`config.mk`:
```
export PLATFORM = ihp-sg13g2
export DESIGN_NAME = buzzer_melody_seq
export DESIGN_NICKNAME = d
export VERILOG_FILES = /design/src/rtl/buzzer_pkg.sv /design/src/rtl/buzzer_melody_rom.sv /design/src/rtl/buzzer_melody_seq.sv
export SDC_FILE = /design/constraint.sdc
export NUM_CORES = 1
export LEC_CHECK = 0
export BUFFER_PORTS_ARGS = -buffer_cell sg13g2_buf_2
export CORE_UTILIZATION = 30
export DETAILED_ROUTE_END_ITERATION = 10
export PLACE_DENSITY = 0.43
export SLEW_MARGIN = 30
export SYNTH_ARGS = -nofsm -noshare
export SYNTH_HDL_FRONTEND = slang
export SYNTH_HIERARCHICAL = 1
export SYNTH_SLANG_ARGS = --single-unit
```
`constraint.sdc`:
```
create_clock -name clk -period 1.59 [get_ports clk]
set_input_delay 0 -clock clk [delete_from_list [all_inputs] [get_ports clk]]
set_output_delay 0 -clock clk [all_outputs]
set_load 0.05 [all_outputs]
```
`src/rtl/buzzer_pkg.sv`:
```
// Shared definitions for the buzzer melody sequencer.
//   - tone codes driven onto the tone generator's select input
//   - melody ROM entry layout {tone, dur}; dur == 0 terminates a melody
//   - melody count / length constants and the sequencer state enum
package buzzer_pkg;

    localparam logic [3:0] MUTE  = 4'd0;
    localparam logic [3:0] DO    = 4'd1;
    localparam logic [3:0] RE    = 4'd2;
    localparam logic [3:0] MI    = 4'd3;
    localparam logic [3:0] FA    = 4'd4;
    localparam logic [3:0] SO    = 4'd5;
    localparam logic [3:0] LA    = 4'd6;
    localparam logic [3:0] TI    = 4'd7;
    localparam logic [3:0] HI_DO = 4'd8;

    localparam int NUM_MELODIES = 2;
    localparam int MEL_LEN      = 8;
    localparam int MEL_W        = 1;   // bits of melody id
    localparam int IDX_W        = 3;   // bits of entry index (plus a separate end flag)

    typedef struct packed {
        logic [3:0] tone;
        logic [3:0] dur;    // note length in duration units; 0 = terminator
    } entry_t;

    typedef enum logic [1:0] {
        ST_IDLE = 2'd0,
        ST_PLAY = 2'd1,
        ST_GAP  = 2'd2
    } state_e;

    function automatic entry_t mk_entry(input logic [3:0] tone, input logic [3:0] dur);
        entry_t e;
        e.tone = tone;
        e.dur  = dur;
        return e;
    endfunction

endpackage

```
`src/rtl/buzzer_melody_rom.sv`:
```
// Built-in melody table, purely combinational.
//   mel_i : melody id
//   idx_i : entry index within the melody
//   ent_o : {tone, dur} at that position
module buzzer_melody_rom
    import buzzer_pkg::*;
(
    input  logic [MEL_W-1:0] mel_i,
    input  logic [IDX_W-1:0] idx_i,
    output entry_t           ent_o
);

    always_comb begin
        ent_o = mk_entry(MUTE, 4'd0);
        if (mel_i == 1'b0) begin
            // Rising arpeggio Do-Mi-So-HiDo, then terminator.
            case (idx_i)
                3'd0:    ent_o = mk_entry(DO,    4'd2);
                3'd1:    ent_o = mk_entry(MI,    4'd2);
                3'd2:    ent_o = mk_entry(SO,    4'd2);
                3'd3:    ent_o = mk_entry(HI_DO, 4'd2);
                default: ent_o = mk_entry(MUTE,  4'd0);
            endcase
        end else begin
            // Alarm beeps: HiDo / rest alternating over all 8 slots, no terminator.
            ent_o = idx_i[0] ? mk_entry(MUTE, 4'd1) : mk_entry(HI_DO, 4'd1);
        end
    end

endmodule

```
`src/rtl/buzzer_melody_seq.sv`:
```
// Melody sequencer and two-requester arbiter feeding the buzzer tone generator.
//   clk, rst_n    : clock, synchronous active-low reset
//   play_req_i[n] : one-cycle request for melody n (bit 1 wins)
//   abort_i       : stop playback and drop pending requests
//   play_ack_o[n] : one-cycle pulse when melody n starts
//   tone_sel_o    : tone code to the generator (0 = mute)
//   busy_o        : a melody is in PLAY or GAP
//   done_o        : one-cycle pulse on normal completion
//   done_id_o     : melody that completed, held until the next done
module buzzer_melody_seq
    import buzzer_pkg::*;
#(
    parameter int unsigned HOST_HZ  = 100_000_000,
    parameter int unsigned UNIT_CYC = HOST_HZ / 16,
    parameter int unsigned GAP_CYC  = 1_000_000
) (
    input  logic       clk,
    input  logic       rst_n,
    input  logic [1:0] play_req_i,
    input  logic       abort_i,
    output logic [1:0] play_ack_o,
    output logic [3:0] tone_sel_o,
    output logic       busy_o,
    output logic       done_o,
    output logic       done_id_o
);

    localparam int unsigned CYC_MAX = (UNIT_CYC > GAP_CYC) ? UNIT_CYC : GAP_CYC;
    localparam int CYC_W = (CYC_MAX > 1) ? $clog2(CYC_MAX) : 1;
    localparam logic [CYC_W-1:0] UNIT_LAST = CYC_W'(UNIT_CYC - 1);
    localparam logic [CYC_W-1:0] GAP_LAST  = CYC_W'(GAP_CYC - 1);

    state_e             state_q, state_d;
    logic [MEL_W-1:0]   mel_q, mel_d;
    logic [IDX_W-1:0]   idx_q, idx_d;
    logic [CYC_W-1:0]   cyc_q, cyc_d;
    logic [3:0]         unit_q, unit_d;
    entry_t             ent_q, ent_d;
    logic [1:0]         pend_q, pend_d;
    logic [3:0]         tone_q, tone_d;
    logic               busy_q, busy_d;
    logic [1:0]         ack_q, ack_d;
    logic               done_q, done_d;
    logic               done_id_q, done_id_d;

    logic               go;
    logic [MEL_W-1:0]   go_mel;
    logic               fin;
    entry_t             start_ent, nxt_ent;
    logic               nxt_end;
    logic [IDX_W-1:0]   nxt_idx;

    // Index increment carries into an end flag instead of wrapping to 0.
    assign {nxt_end, nxt_idx} = {1'b0, idx_q} + {{IDX_W{1'b0}}, 1'b1};

    buzzer_melody_rom u_rom_start (
        .mel_i (go_mel),
        .idx_i ({IDX_W{1'b0}}),
        .ent_o (start_ent)
    );

    buzzer_melody_rom u_rom_next (
        .mel_i (mel_q),
        .idx_i (nxt_idx),
        .ent_o (nxt_ent)
    );

    // Arbiter: decides whether a melody (re)starts this cycle and updates the
    // one-deep pending latches. Melody 1 may cut into melody 0; everything
    // else waits for IDLE.
    always_comb begin
        go     = 1'b0;
        go_mel = 1'b0;
        pend_d = pend_q;
        if (abort_i) begin
            pend_d = 2'b00;
        end else if (state_q != ST_IDLE) begin
            if (play_req_i[1] && mel_q == 1'b0) begin
                go     = 1'b1;
                go_mel = 1'b1;
            end else if (play_req_i[1]) begin
                pend_d[1] = 1'b1;
            end
            if (play_req_i[0]) pend_d[0] = 1'b1;
        end else if (play_req_i[1] || pend_q[1]) begin
            go        = 1'b1;
            go_mel    = 1'b1;
            pend_d[1] = 1'b0;
            if (play_req_i[0]) pend_d[0] = 1'b1;
        end else if (play_req_i[0] || pend_q[0]) begin
            go        = 1'b1;
            go_mel    = 1'b0;
            pend_d[0] = 1'b0;
        end
    end

    // FSM state register plus datapath flops.
    always_ff @(posedge clk) begin
        if (!rst_n) begin
            state_q   <= ST_IDLE;
            mel_q     <= '0;
            idx_q     <= '0;
            cyc_q     <= '0;
            unit_q    <= '0;
            ent_q     <= '0;
            pend_q    <= '0;
            tone_q    <= MUTE;
            busy_q    <= 1'b0;
            ack_q     <= '0;
            done_q    <= 1'b0;
            done_id_q <= 1'b0;
        end else begin
            state_q   <= state_d;
            mel_q     <= mel_d;
            idx_q     <= idx_d;
            cyc_q     <= cyc_d;
            unit_q    <= unit_d;
            ent_q     <= ent_d;
            pend_q    <= pend_d;
            tone_q    <= tone_d;
            busy_q    <= busy_d;
            ack_q     <= ack_d;
            done_q    <= done_d;
            done_id_q <= done_id_d;
        end
    end

    // Next state. ent_q caches the entry being played so only the
    // look-ahead entry needs a ROM port during playback.
    always_comb begin
        state_d = state_q;
        mel_d   = mel_q;
        idx_d   = idx_q;
        cyc_d   = cyc_q;
        unit_d  = unit_q;
        ent_d   = ent_q;
        fin     = 1'b0;
        if (abort_i) begin
            state_d = ST_IDLE;
        end else if (go) begin
            mel_d  = go_mel;
            idx_d  = '0;
            cyc_d  = '0;
            unit_d = '0;
            ent_d  = start_ent;
            if (start_ent.dur == 4'd0) begin
                state_d = ST_IDLE;
                fin     = 1'b1;
            end else begin
                state_d = ST_PLAY;
            end
        end else begin
            case (state_q)
                ST_PLAY: begin
                    if (cyc_q == UNIT_LAST) begin
                        cyc_d = '0;
                        if (unit_q == ent_q.dur - 4'd1) begin
                            unit_d = '0;
                            // Last note: no trailing gap, finish straight away.
                            if (nxt_end || nxt_ent.dur == 4'd0) begin
                                state_d = ST_IDLE;
                                fin     = 1'b1;
                            end else begin
                                state_d = ST_GAP;
                            end
                        end else begin
                            unit_d = unit_q + 4'd1;
                        end
                    end else begin
                        cyc_d = cyc_q + 1'b1;
                    end
                end
                ST_GAP: begin
                    if (cyc_q == GAP_LAST) begin
                        cyc_d   = '0;
                        idx_d   = nxt_idx;
                        ent_d   = nxt_ent;
                        state_d = ST_PLAY;
                    end else begin
                        cyc_d = cyc_q + 1'b1;
                    end
                end
                default: ;
            endcase
        end
    end

    // Outputs, registered from next-state values so they line up with state.
    always_comb begin
        tone_d    = (state_d == ST_PLAY) ? ent_d.tone : MUTE;
        busy_d    = (state_d != ST_IDLE);
        ack_d     = 2'b00;
        if (go && !abort_i) ack_d[go_mel] = 1'b1;
        done_d    = fin;
        done_id_d = fin ? mel_d : done_id_q;
    end

    assign play_ack_o = ack_q;
    assign tone_sel_o = tone_q;
    assign busy_o     = busy_q;
    assign done_o     = done_q;
    assign done_id_o  = done_id_q;

endmodule

```
==> results of run 1 <==
## state kept, by name, summed over array words and instances, names as in the netlist
name	flops
cyc_q	23
ent_q	8
tone_sel_o	4
unit_q	4
idx_q	3
pend_q	2
play_ack_o	2
state_q	2
busy_o	1
done_id_o	1
done_o	1
mel_q	1
## kinds of logic after synthesis
family / after synthesis / share of synthesized area [%]
buffers and inverters: 38 / 4.955
xor gates and xnor gates: 22 / 5.627
DFF: 52 / 44.89
muxes: 2 / 0.6394
and+or+nand+nor: 200 / 33.22
other: 4 / 0.5115
AOI/OAI and AO/OA: 57 / 10.16
## synthesized netlist by cell type (all sizes together)
cell and n:
nor3 24, a21o 4, tiehi 1, or3 1, xor2 9, dfrbpq 52
nand2b 19, nand2 16, xnor2 13, and3 11, a21oi 24, nor2b 13
inv 18, and4 6, buf 20, a221oi 7, mux2 2, a22oi 4
tielo 3, or4 1, and2 13, nand4 15, o21ai 18, nor4 11
nor2 42, nand3 14, or2 6, nand3b 8
## critical path, stage by stage, from the launching register on
cell and delay (ns):
dfrbpq_2 0.20, or4_1 0.22, nor4_2 0.21, nand4_1 0.17
a221oi_1 0.21, nand3_1 0.13, buf_2 0.13, nor3_2 0.09
## layout make-up
cell class | instances | share of cell area [%]
Multi-Input combinational cell | 281 | 42.67
Timing Repair Buffer | 76 | 9.244
Inverter | 18 | 1.496
Clock buffer | 9 | 1.924
Sequential cell | 52 | 37.62
Tie cell | 63 | 6.733
Clock inverter | 4 | 0.3206
## metrics by stage
stage / setup TNS, ns / hold WS [ns]
final: 0 / 0.06194
after global placement: -0.01910 / 0.2178
after global routing: -0.2327 / 0.05202
after CTS: 0 / 0.03400
after detailed placement: -0.01490 / 0.2210
after floorplan: 0 / 0.08654
## power groups by stage
stage | sequential [mW] | combinational (mW) | clock, mW
after CTS | 1.80 | 0.188 | 0.560
after global routing | 1.80 | 0.220 | 0.605
final | 1.80 | 0.193 | 0.519
after global placement | 1.83 | 0.185 | 0
after floorplan | 1.84 | 0.118 | 0
after detailed placement | 1.83 | 0.183 | 0
## cells in the final DEF, fill, tap and decap left out, types with 12 or more instances in the layout
master,instances
buf_2,19
buf_1,52
nor2b_1,13
dfrbpq_1,48
nand2b_1,19
and2_1,12
inv_1,20
xnor2_1,13
nand3_1,14
tiehi,52
nor3_1,19
o21ai_1,18
nand2_1,16
nand4_1,15
a21oi_1,23
nor2_1,42
## layer usage
| metal | wire, um | vias to the layer above |
|---|---|---|
| Metal2 | 6182 | 1289 |
| Metal5 | 0 | - |
| Metal3 | 4853 | 47 |
| Metal4 | 165 | 0 |
| Metal1 | - | 1538 |
## how the worst max path moves through the flow
stage,start,endpoint,slack (ns),cells past startpoint
floorplan,state_q[0]$_SDFF_PN0_,done_id_o$_SDFFE_PN0P_,0.15,11
global placement,idx_q[1]$_SDFFE_PN0P_,done_id_o$_SDFFE_PN0P_,-0.02,10
detailed placement,idx_q[1]$_SDFFE_PN0P_,done_id_o$_SDFFE_PN0P_,-0.01,10
CTS,idx_q[1]$_SDFFE_PN0P_,done_id_o$_SDFFE_PN0P_,0.02,10
global route,cyc_q[10]$_SDFFE_PN0P_,tone_sel_o[3]$_SDFF_PN0_,-0.07,7
finish,cyc_q[10]$_SDFFE_PN0P_,tone_sel_o[3]$_SDFF_PN0_,0.1,7
## what timing repair did
| item | 4_1_cts | 5_1_grt |
|---|---|---|
| gates resized for setup | 1 | 13 |
| endpoints found under the hold margin | 4 | 0 |
| pin swaps | 1 | 10 |
| setup endpoints to repair | 1 | 17 |
| hold buffers | 3 | 0 |
| setup buffers | 0 | 9 |
==> impl_metrics.csv, run 1 <==
group,metric,value,unit
status,status,"finished clean",
clock_tree,numCtsBuffers,9,
pwr,switching_power,0.4346,mW
placement,dpl_cell_area,0.006436,mm2
detailed_routing,dr.pass1.iters,4,
finish,fin_area,0.006791,mm2
timing,drv_slew,0,
pwr,p_int,2.076,mW
floorplanning,tapcell.inserted,0,
timing,setup_slack,0.09811,ns
pwr,seqPwrFrac,71.7,%
placement,post-place-ws,-0.01490,ns
floorplanning,row_count,36,
synthesis,synth-seq-area-share,44.89,%
global_route,grtUsagemetal4,0,%
placement,place_congestion,0.4510,
global_route,metal3_usage,8.439,%
placement,place.port_buffers,13,
worst_setup_path,worstPathMaxFanout,4,
global_route,grt_use_total,5.317,%
finish,fin_cells,503,
worst_setup_path,crit_required,1.71,ns
finish,area_growth,19.66,%
timing,setup_viol,0,
finish,drive_above_1_share,9.543,%
detailed_routing,antenna_left,0,
synthesis,synth_top_cell_by_area,"dfrbpq_1",
detailed_routing,first_iter_violations,171,
timing,finalClockSkew,0.007959,ns
placement,dpl.cell_count,478,
worst_setup_path,crit_arrival,1.61,ns
hold_path,holdPathStages,3,
pwr,power,2.512,mW
timing,rsz0062_at_grt,"yes",
global_route,antenna_found_initial,0,
synthesis,syn-instance-count,375,
worst_setup_path,startpoint_type,"flip-flop",
worst_setup_path,rr_startpoint,"cyc_q[10]$_SDFFE_PN0P_",
detailed_routing,drc,0,
detailed_routing,wl_per_cell,22.27,um
timing,period_needed,1.492,ns
placement,dpl.hpwl,8.701,mm
finish,seqCellArea,0.002555,mm2
synthesis,avgSynthCellArea,15.13,um2
detailed_routing,wl,11.20,mm
worst_setup_path,crit_type,"flip-flop to flip-flop",
floorplanning,die_w,172.5,um
global_route,grt_overflow_total,0,
hold_path,min_to,"pend_q[0]$_SDFFE_PP0P_",
timing,worst_pin_slew,0.3374,ns
clock_tree,cts.clk_slew.worst_paths,0.05,ns
finish,n_antenna_cell,0,
pwr,leakage,750.3,nW
detailed_routing,dr_total_vias,2874,
synthesis,synth_cell_types,33,
pwr,peakVddDrop,2.307,mV
finish,fin_util,36.35,%
pwr,pwr-share-comb,7.7,%
clock_tree,cts_buffer_depth,2,
finish,nFillCells,1263,
worst_setup_path,r2r-end,"tone_sel_o[3]$_SDFF_PN0_",
pwr,powerDensity,369.8,mW/mm2
floorplanning,die_area,0.02977,mm2
synthesis,synthesis.area,0.005675,mm2
timing,max_freq,670.3,MHz
timing,relSlewSlack,86.54,%
floorplanning,start_util,30.38,%
job,maxCapViolations,0,
global_route,grt_max_degree,9,
global_route,grt-busiest-layer,"Metal2",
finish,nets,506,
clock_tree,cts_num_sinks,52,
global_route,grt_pass1_vias,2953,
detailed_routing,viasPerCell,5.714,
floorplanning,coreArea,0.01868,mm2
clock_tree,cts_tree,"built",
synthesis,synth.top_cell.area_share,44.89,%
timing,finalHoldViolCount,0,
hold_path,hold_path_startpoint,"play_req_i[0]",
synthesis,yosysWarnings,5,
worst_setup_path,r2r_slack,0.1,ns
synthesis,yosys-top-cells-area,"dfrbpq_1, nor2_1, a21oi_1",
worst_setup_path,end_kind,"flip-flop",
timing,post-route-period-util,93.83,%
global_route,grt_use_metal2,13.34,%
worst_setup_path,rr_worst_depth,7,
floorplanning,io_pins,14,
clock_tree,cts_root_buf,"buf_4",
pwr,p_clk_share,20.7,%
timing,drv_fanout,0,
floorplanning,die_y,172.5,um
pwr,p_sw_share,17.30,%
clock_tree,insertion_delay,0.24,ns
finish,multi_input_area,0.002898,mm2
global_route,grt_pass1_wl,17.88,mm
synthesis,ys_ff_latch,52,
clock_tree,h-tree-depth,3,
hold_path,hold_class,"primary input to flip-flop",
No activity file was read; power rests on OpenSTA's default activity.
==> run 2: changes to the inputs <==
Settings changed: SETUP_SLACK_MARGIN from default to 0.4.
==> impl_metrics.csv, run 2 (synthesis gave the netlist of run 1 again) <==
group,metric,value,unit
finish,top_register,"cyc_q",
hold_path,hold_class,"primary input to flip-flop",
clock_tree,cts_tree,"built",
clock_tree,cts.clk_slew.worst_paths,0.05,ns
worst_setup_path,crit_path_start,"cyc_q[11]$_SDFFE_PN0P_",
worst_setup_path,crit_type,"flip-flop to flip-flop",
worst_setup_path,rr_startpoint,"cyc_q[11]$_SDFFE_PN0P_",
placement,dpl.hpwl,8.581,mm
detailed_routing,dr.pass1.iters,4,
placement,dpl_cell_area,0.006387,mm2
detailed_routing,dr_total_vias,3019,
clock_tree,h-tree-depth,3,
timing,max_freq,663.7,MHz
floorplanning,tapcell.inserted,0,
floorplanning,row_count,36,
floorplanning,die_area,0.02977,mm2
status,status,"finished clean",
timing,period_needed,1.507,ns
clock_tree,cts_num_sinks,52,
finish,fin_util,41.18,%
detailed_routing,antenna_left,0,
pwr,leakage,711.9,nW
floorplanning,io_pins,14,
finish,area_growth,35.55,%
timing,post-route-period-util,94.76,%
global_route,antenna_found_initial,0,
finish,layout_commonest_cell,"buf_1",
hold_path,hold_path_startpoint,"play_req_i[0]",
pwr,peakVddDrop,5.242,mV
global_route,grt_overflow_total,0,
placement,place_congestion,0.4355,
detailed_routing,viasPerCell,5.449,
floorplanning,die_w,172.5,um
floorplanning,die_y,172.5,um
global_route,grt_max_degree,9,
timing,finalClockSkew,0.01116,ns
clock_tree,cts_buffer_depth,2,
timing,finalHoldViolCount,0,
global_route,grt_pass1_vias,2967,
floorplanning,start_util,30.38,%
finish,n_antenna_cell,0,
detailed_routing,drc,0,
worst_setup_path,end_kind,"flip-flop",
global_route,grt_pass1_wl,19.03,mm
finish,mostFrequentLayoutCells,"buf_1, tiehi, dfrbpq_1",
timing,drv_slew,0,
detailed_routing,wl,12.26,mm
worst_setup_path,crit_required,1.72,ns
pwr,powerDensity,337.3,mW/mm2
detailed_routing,first_iter_violations,122,
finish,fin_area,0.007693,mm2
clock_tree,cts_root_buf,"buf_4",
worst_setup_path,worstPathMaxFanout,5,
finish,top_regs,"cyc_q: 23 flops, ent_q: 8 flops",
timing,relSlewSlack,89.56,%
clock_tree,insertion_delay,0.24,ns
detailed_routing,wl_per_cell,22.12,um
clock_tree,numCtsBuffers,9,
finish,nets,557,
timing,drv_fanout,0,
timing,setup_viol,0,
timing,rsz0062_at_grt,"yes",
job,maxCapViolations,0,
finish,drive_above_1_share,23.65,%
floorplanning,coreArea,0.01868,mm2
finish,largest_reg_flops,23,
timing,worst_pin_slew,0.2619,ns
worst_setup_path,startpoint_type,"flip-flop",
placement,place.port_buffers,13,
worst_setup_path,crit_arrival,1.64,ns
global_route,grt_use_total,5.621,%
run 2: metal layers:
layer | routed length [um] | vias to the layer above | global-route usage, % | part of all wire (%)
Metal3 | 4992 | 48 | 8.236 | 41
Metal4 | 245 | 0 | 0 | 2.0
Metal2 | 7017 | 1333 | 14.98 | 57
Metal5 | 0 | - | 0 | 0
Metal1 | - | 1638 | - | -
run 2: final cells by class:
type	instances	area, um2
inverter	18	101.6
multi-input combinational	281	3161
fill	1217	10990
clock buffer	9	130.6
timing repair buffer	127	1250
clock inverter	4	21.77
sequential	52	2571
tie	63	457.2
run 2: path summary, 6_finish.rpt:
check	cells after the start	to	slack, ns
hold / removal	3	pend_q[0]$_SDFFE_PP0P_	0.05
setup / recovery	10	cyc_q[16]$_SDFFE_PN0P_	0.08
hold reg to reg	2	tone_sel_o[2]$_SDFF_PN0_	0.32
setup reg to reg	10	cyc_q[16]$_SDFFE_PN0P_	0.08
run 2: through the flow:
stage | power, mW | setup TNS, ns | setup WS (ns) | cells | hold WS (ns)
finish | 2.595 | 0 | 0.08328 | 554 | 0.05002
global route | 2.702 | -0.001348 | -0.001348 | 554 | 0.05112
CTS | 2.587 | 0 | 0.1466 | 526 | 0.02011
detailed placement | 2.007 | 0 | 0.01051 | 464 | 0.2205
global placement | 2.008 | 0 | 0.04159 | 464 | 0.2221
floorplan | 1.961 | 0 | 0.2173 | 434 | 0.08654
run 2: power by group:
part | switching (mW) | internal, mW
registers | 0.00851 | 1.79
logic | 0.152 | 0.110
clock network | 0.312 | 0.217
total | 0.473 | 2.12
run 2: worst max-delay path, stage by stage, from the launching register on:
cell      delay [ns]
dfrbpq_2        0.20
or4_1           0.21
nor4_2          0.20
buf_1           0.11
buf_1           0.06
nand3_1         0.11
buf_1           0.12
a22oi_1         0.08
buf_2           0.12
o21ai_1         0.07
a21o_1          0.11
run 2: what timing repair did:
action                                 CTS  global route
endpoints found under the hold margin    3             0
pin swaps                               43            32
setup endpoints to repair               47            48
hold buffers                             2             0
gates resized for setup                 75            29
setup buffers                           47            28
==> run 3: changes to the inputs <==
Settings changed: SETUP_SLACK_MARGIN 0.4 to 0.5, SLEW_MARGIN 30 to default.
==> impl_metrics.csv, run 3 (synthesis gave the netlist of run 1 again) <==
group,metric,value,unit
status,status,"finished clean",
clock_tree,h-tree-depth,3,
global_route,grt_pass1_wl,19.65,mm
hold_path,hold_class,"primary input to flip-flop",
worst_setup_path,crit_required,1.69,ns
timing,fin_hold_ws,0.006384,ns
worst_setup_path,r2r_slack,0.12,ns
floorplanning,tapcell.inserted,0,
finish,area_growth,36.99,%
clock_tree,numCtsBuffers,9,
global_route,grt_overflow_total,0,
timing,relSlewSlack,90.55,%
placement,place.port_buffers,13,
finish,layout_commonest_cell,"buf_1",
clock_tree,cts.clk_slew.worst_paths,0.05,ns
pwr,powerDensity,335.2,mW/mm2
pwr,seqPwrFrac,69.2,%
timing,rsz0062_at_grt,"yes",
floorplanning,start_util,30.38,%
finish,drive_above_1_share,25.70,%
finish,fin_area,0.007775,mm2
pwr,pwr-share-comb,9.7,%
timing,drv_fanout,0,
finish,top_regs,"cyc_q: 23 flops, ent_q: 8 flops",
global_route,grt_max_degree,9,
clock_tree,cts_buffer_depth,2,
worst_setup_path,crit_arrival,1.57,ns
pwr,switching_power,0.4647,mW
finish,top_register,"cyc_q",
finish,mostFrequentLayoutCells,"buf_1, tiehi, buf_2",
clock_tree,insertion_delay,0.24,ns
timing,fin_setup_tns,0,ns
detailed_routing,drc,0,
detailed_routing,dr_total_vias,3117,
finish,n_antenna_cell,0,
finish,nets,572,
detailed_routing,dr.pass1.iters,4,
pwr,p_sw_share,17.83,%
global_route,grt_pass1_vias,3131,
pwr,peakVddDrop,3.875,mV
global_route,grt_use_total,5.759,%
timing,worst_pin_slew,0.2369,ns
timing,max_freq,681.0,MHz
floorplanning,die_w,172.5,um
timing,period_needed,1.468,ns
finish,fin_util,41.62,%
pwr,p_int,2.140,mW
floorplanning,row_count,36,
timing,post-route-period-util,92.35,%
job,maxCapViolations,0,
detailed_routing,first_iter_violations,133,
finish,nFillCells,1225,
timing,drv_slew,0,
pwr,p_clk_share,21.0,%
placement,dpl.hpwl,8.500,mm
timing,setup_viol,0,
detailed_routing,antenna_left,0,
pwr,leakage,704.7,nW
floorplanning,die_area,0.02977,mm2
worst_setup_path,startpoint_type,"flip-flop",
clock_tree,cts_tree,"built",
detailed_routing,wl_per_cell,21.29,um
finish,multi_input_area,0.003106,mm2
timing,finalHoldViolCount,0,
detailed_routing,wl,12.18,mm
worst_setup_path,end_kind,"flip-flop",
finish,largest_reg_flops,23,
worst_setup_path,crit_type,"flip-flop to flip-flop",
floorplanning,die_y,172.5,um
placement,place_congestion,0.4355,
timing,finalClockSkew,0.008554,ns
worst_setup_path,worstPathMaxFanout,3,
detailed_routing,viasPerCell,5.449,
clock_tree,cts_num_sinks,52,
clock_tree,cts_root_buf,"buf_4",
global_route,antenna_found_initial,0,
floorplanning,coreArea,0.01868,mm2
finish,seqCellArea,0.002593,mm2
placement,dpl_cell_area,0.006427,mm2
floorplanning,io_pins,14,
==> run 3: cell count changes in the layout (fill, tap and decap cells not counted), moves of 4 or more <==
cell and delta:
nor3_2 -5, dfrbpq_1 -12, dfrbpq_2 +12, buf_2 +5, buf_8 +4, buf_1 +9, nor3_1 +5
==> run 3: final timing paths <==
check / startpoint / endpoint / cells past startpoint
setup / recovery: pend_q[1]$_SDFFE_PP0P_ / play_ack_o[0]$_SDFF_PN0_ / 15
hold / removal: abort_i / play_ack_o[0]$_SDFF_PN0_ / 2
setup reg to reg: pend_q[1]$_SDFFE_PP0P_ / play_ack_o[0]$_SDFF_PN0_ / 15
hold reg to reg: ent_q[5]$_SDFF_PN0_ / tone_sel_o[1]$_SDFF_PN0_ / 2
==> run 3: what timing repair did <==
item | CTS | global route
pin swaps | 31 | 51
setup endpoints to repair | 47 | 49
hold buffers | 2 | 0
resized for setup | 48 | 61
setup buffers | 58 | 28
endpoints found under the hold margin | 3 | 0
==> run 3: per-stage QoR <==
| stage | power, mW | std cells | setup slack (ns) |
|---|---|---|---|
| detailed placement | 2.010 | 468 | 0.02098 |
| CTS | 2.619 | 544 | 0.1601 |
| global route | 2.716 | 572 | 0.03937 |
| finish | 2.606 | 572 | 0.1216 |
| global placement | 2.012 | 468 | 0.03046 |
| floorplan | 1.963 | 434 | 0.2173 |
==> run 3: layout make-up <==
type                       instances  share of cell area [%]
timing repair buffer             142                   17.25
inverter                          18                   1.330
multi-input combinational        281                   39.95
clock buffer                      12                   1.960
clock inverter                     4                  0.2800
sequential                        52                   33.35
tie                               63                   5.881
==> run 3: power groups by stage <==
stage	sequential, mW	clock (mW)	combinational (mW)
after floorplan	1.84	0	0.126
after global routing	1.80	0.632	0.284
after CTS	1.80	0.590	0.231
final	1.80	0.548	0.254
after global placement	1.83	0	0.184
after detailed placement	1.83	0	0.182
==> run 3: metal layers <==
layer	global-route usage (%)	up-vias	wire [um]	part of all wire, %
Metal5	0	-	0	0
Metal4	0.2456	0	429	3.5
Metal3	8.952	71	5233	43
Metal2	14.44	1377	6516	54
Metal1	-	1669	-	-
==> run 3: critical path, stage by stage (launching register included) <==
cell      delay, ns
dfrbpq_2       0.21
nor2_2         0.08
o21ai_1        0.10
buf_1          0.09
buf_1          0.06
buf_1          0.06
buf_1          0.06
buf_1          0.07
buf_1          0.08
buf_1          0.07
buf_1          0.07
buf_1          0.07
buf_1          0.07
buf_1          0.06
buf_1          0.06
nor4_1         0.11
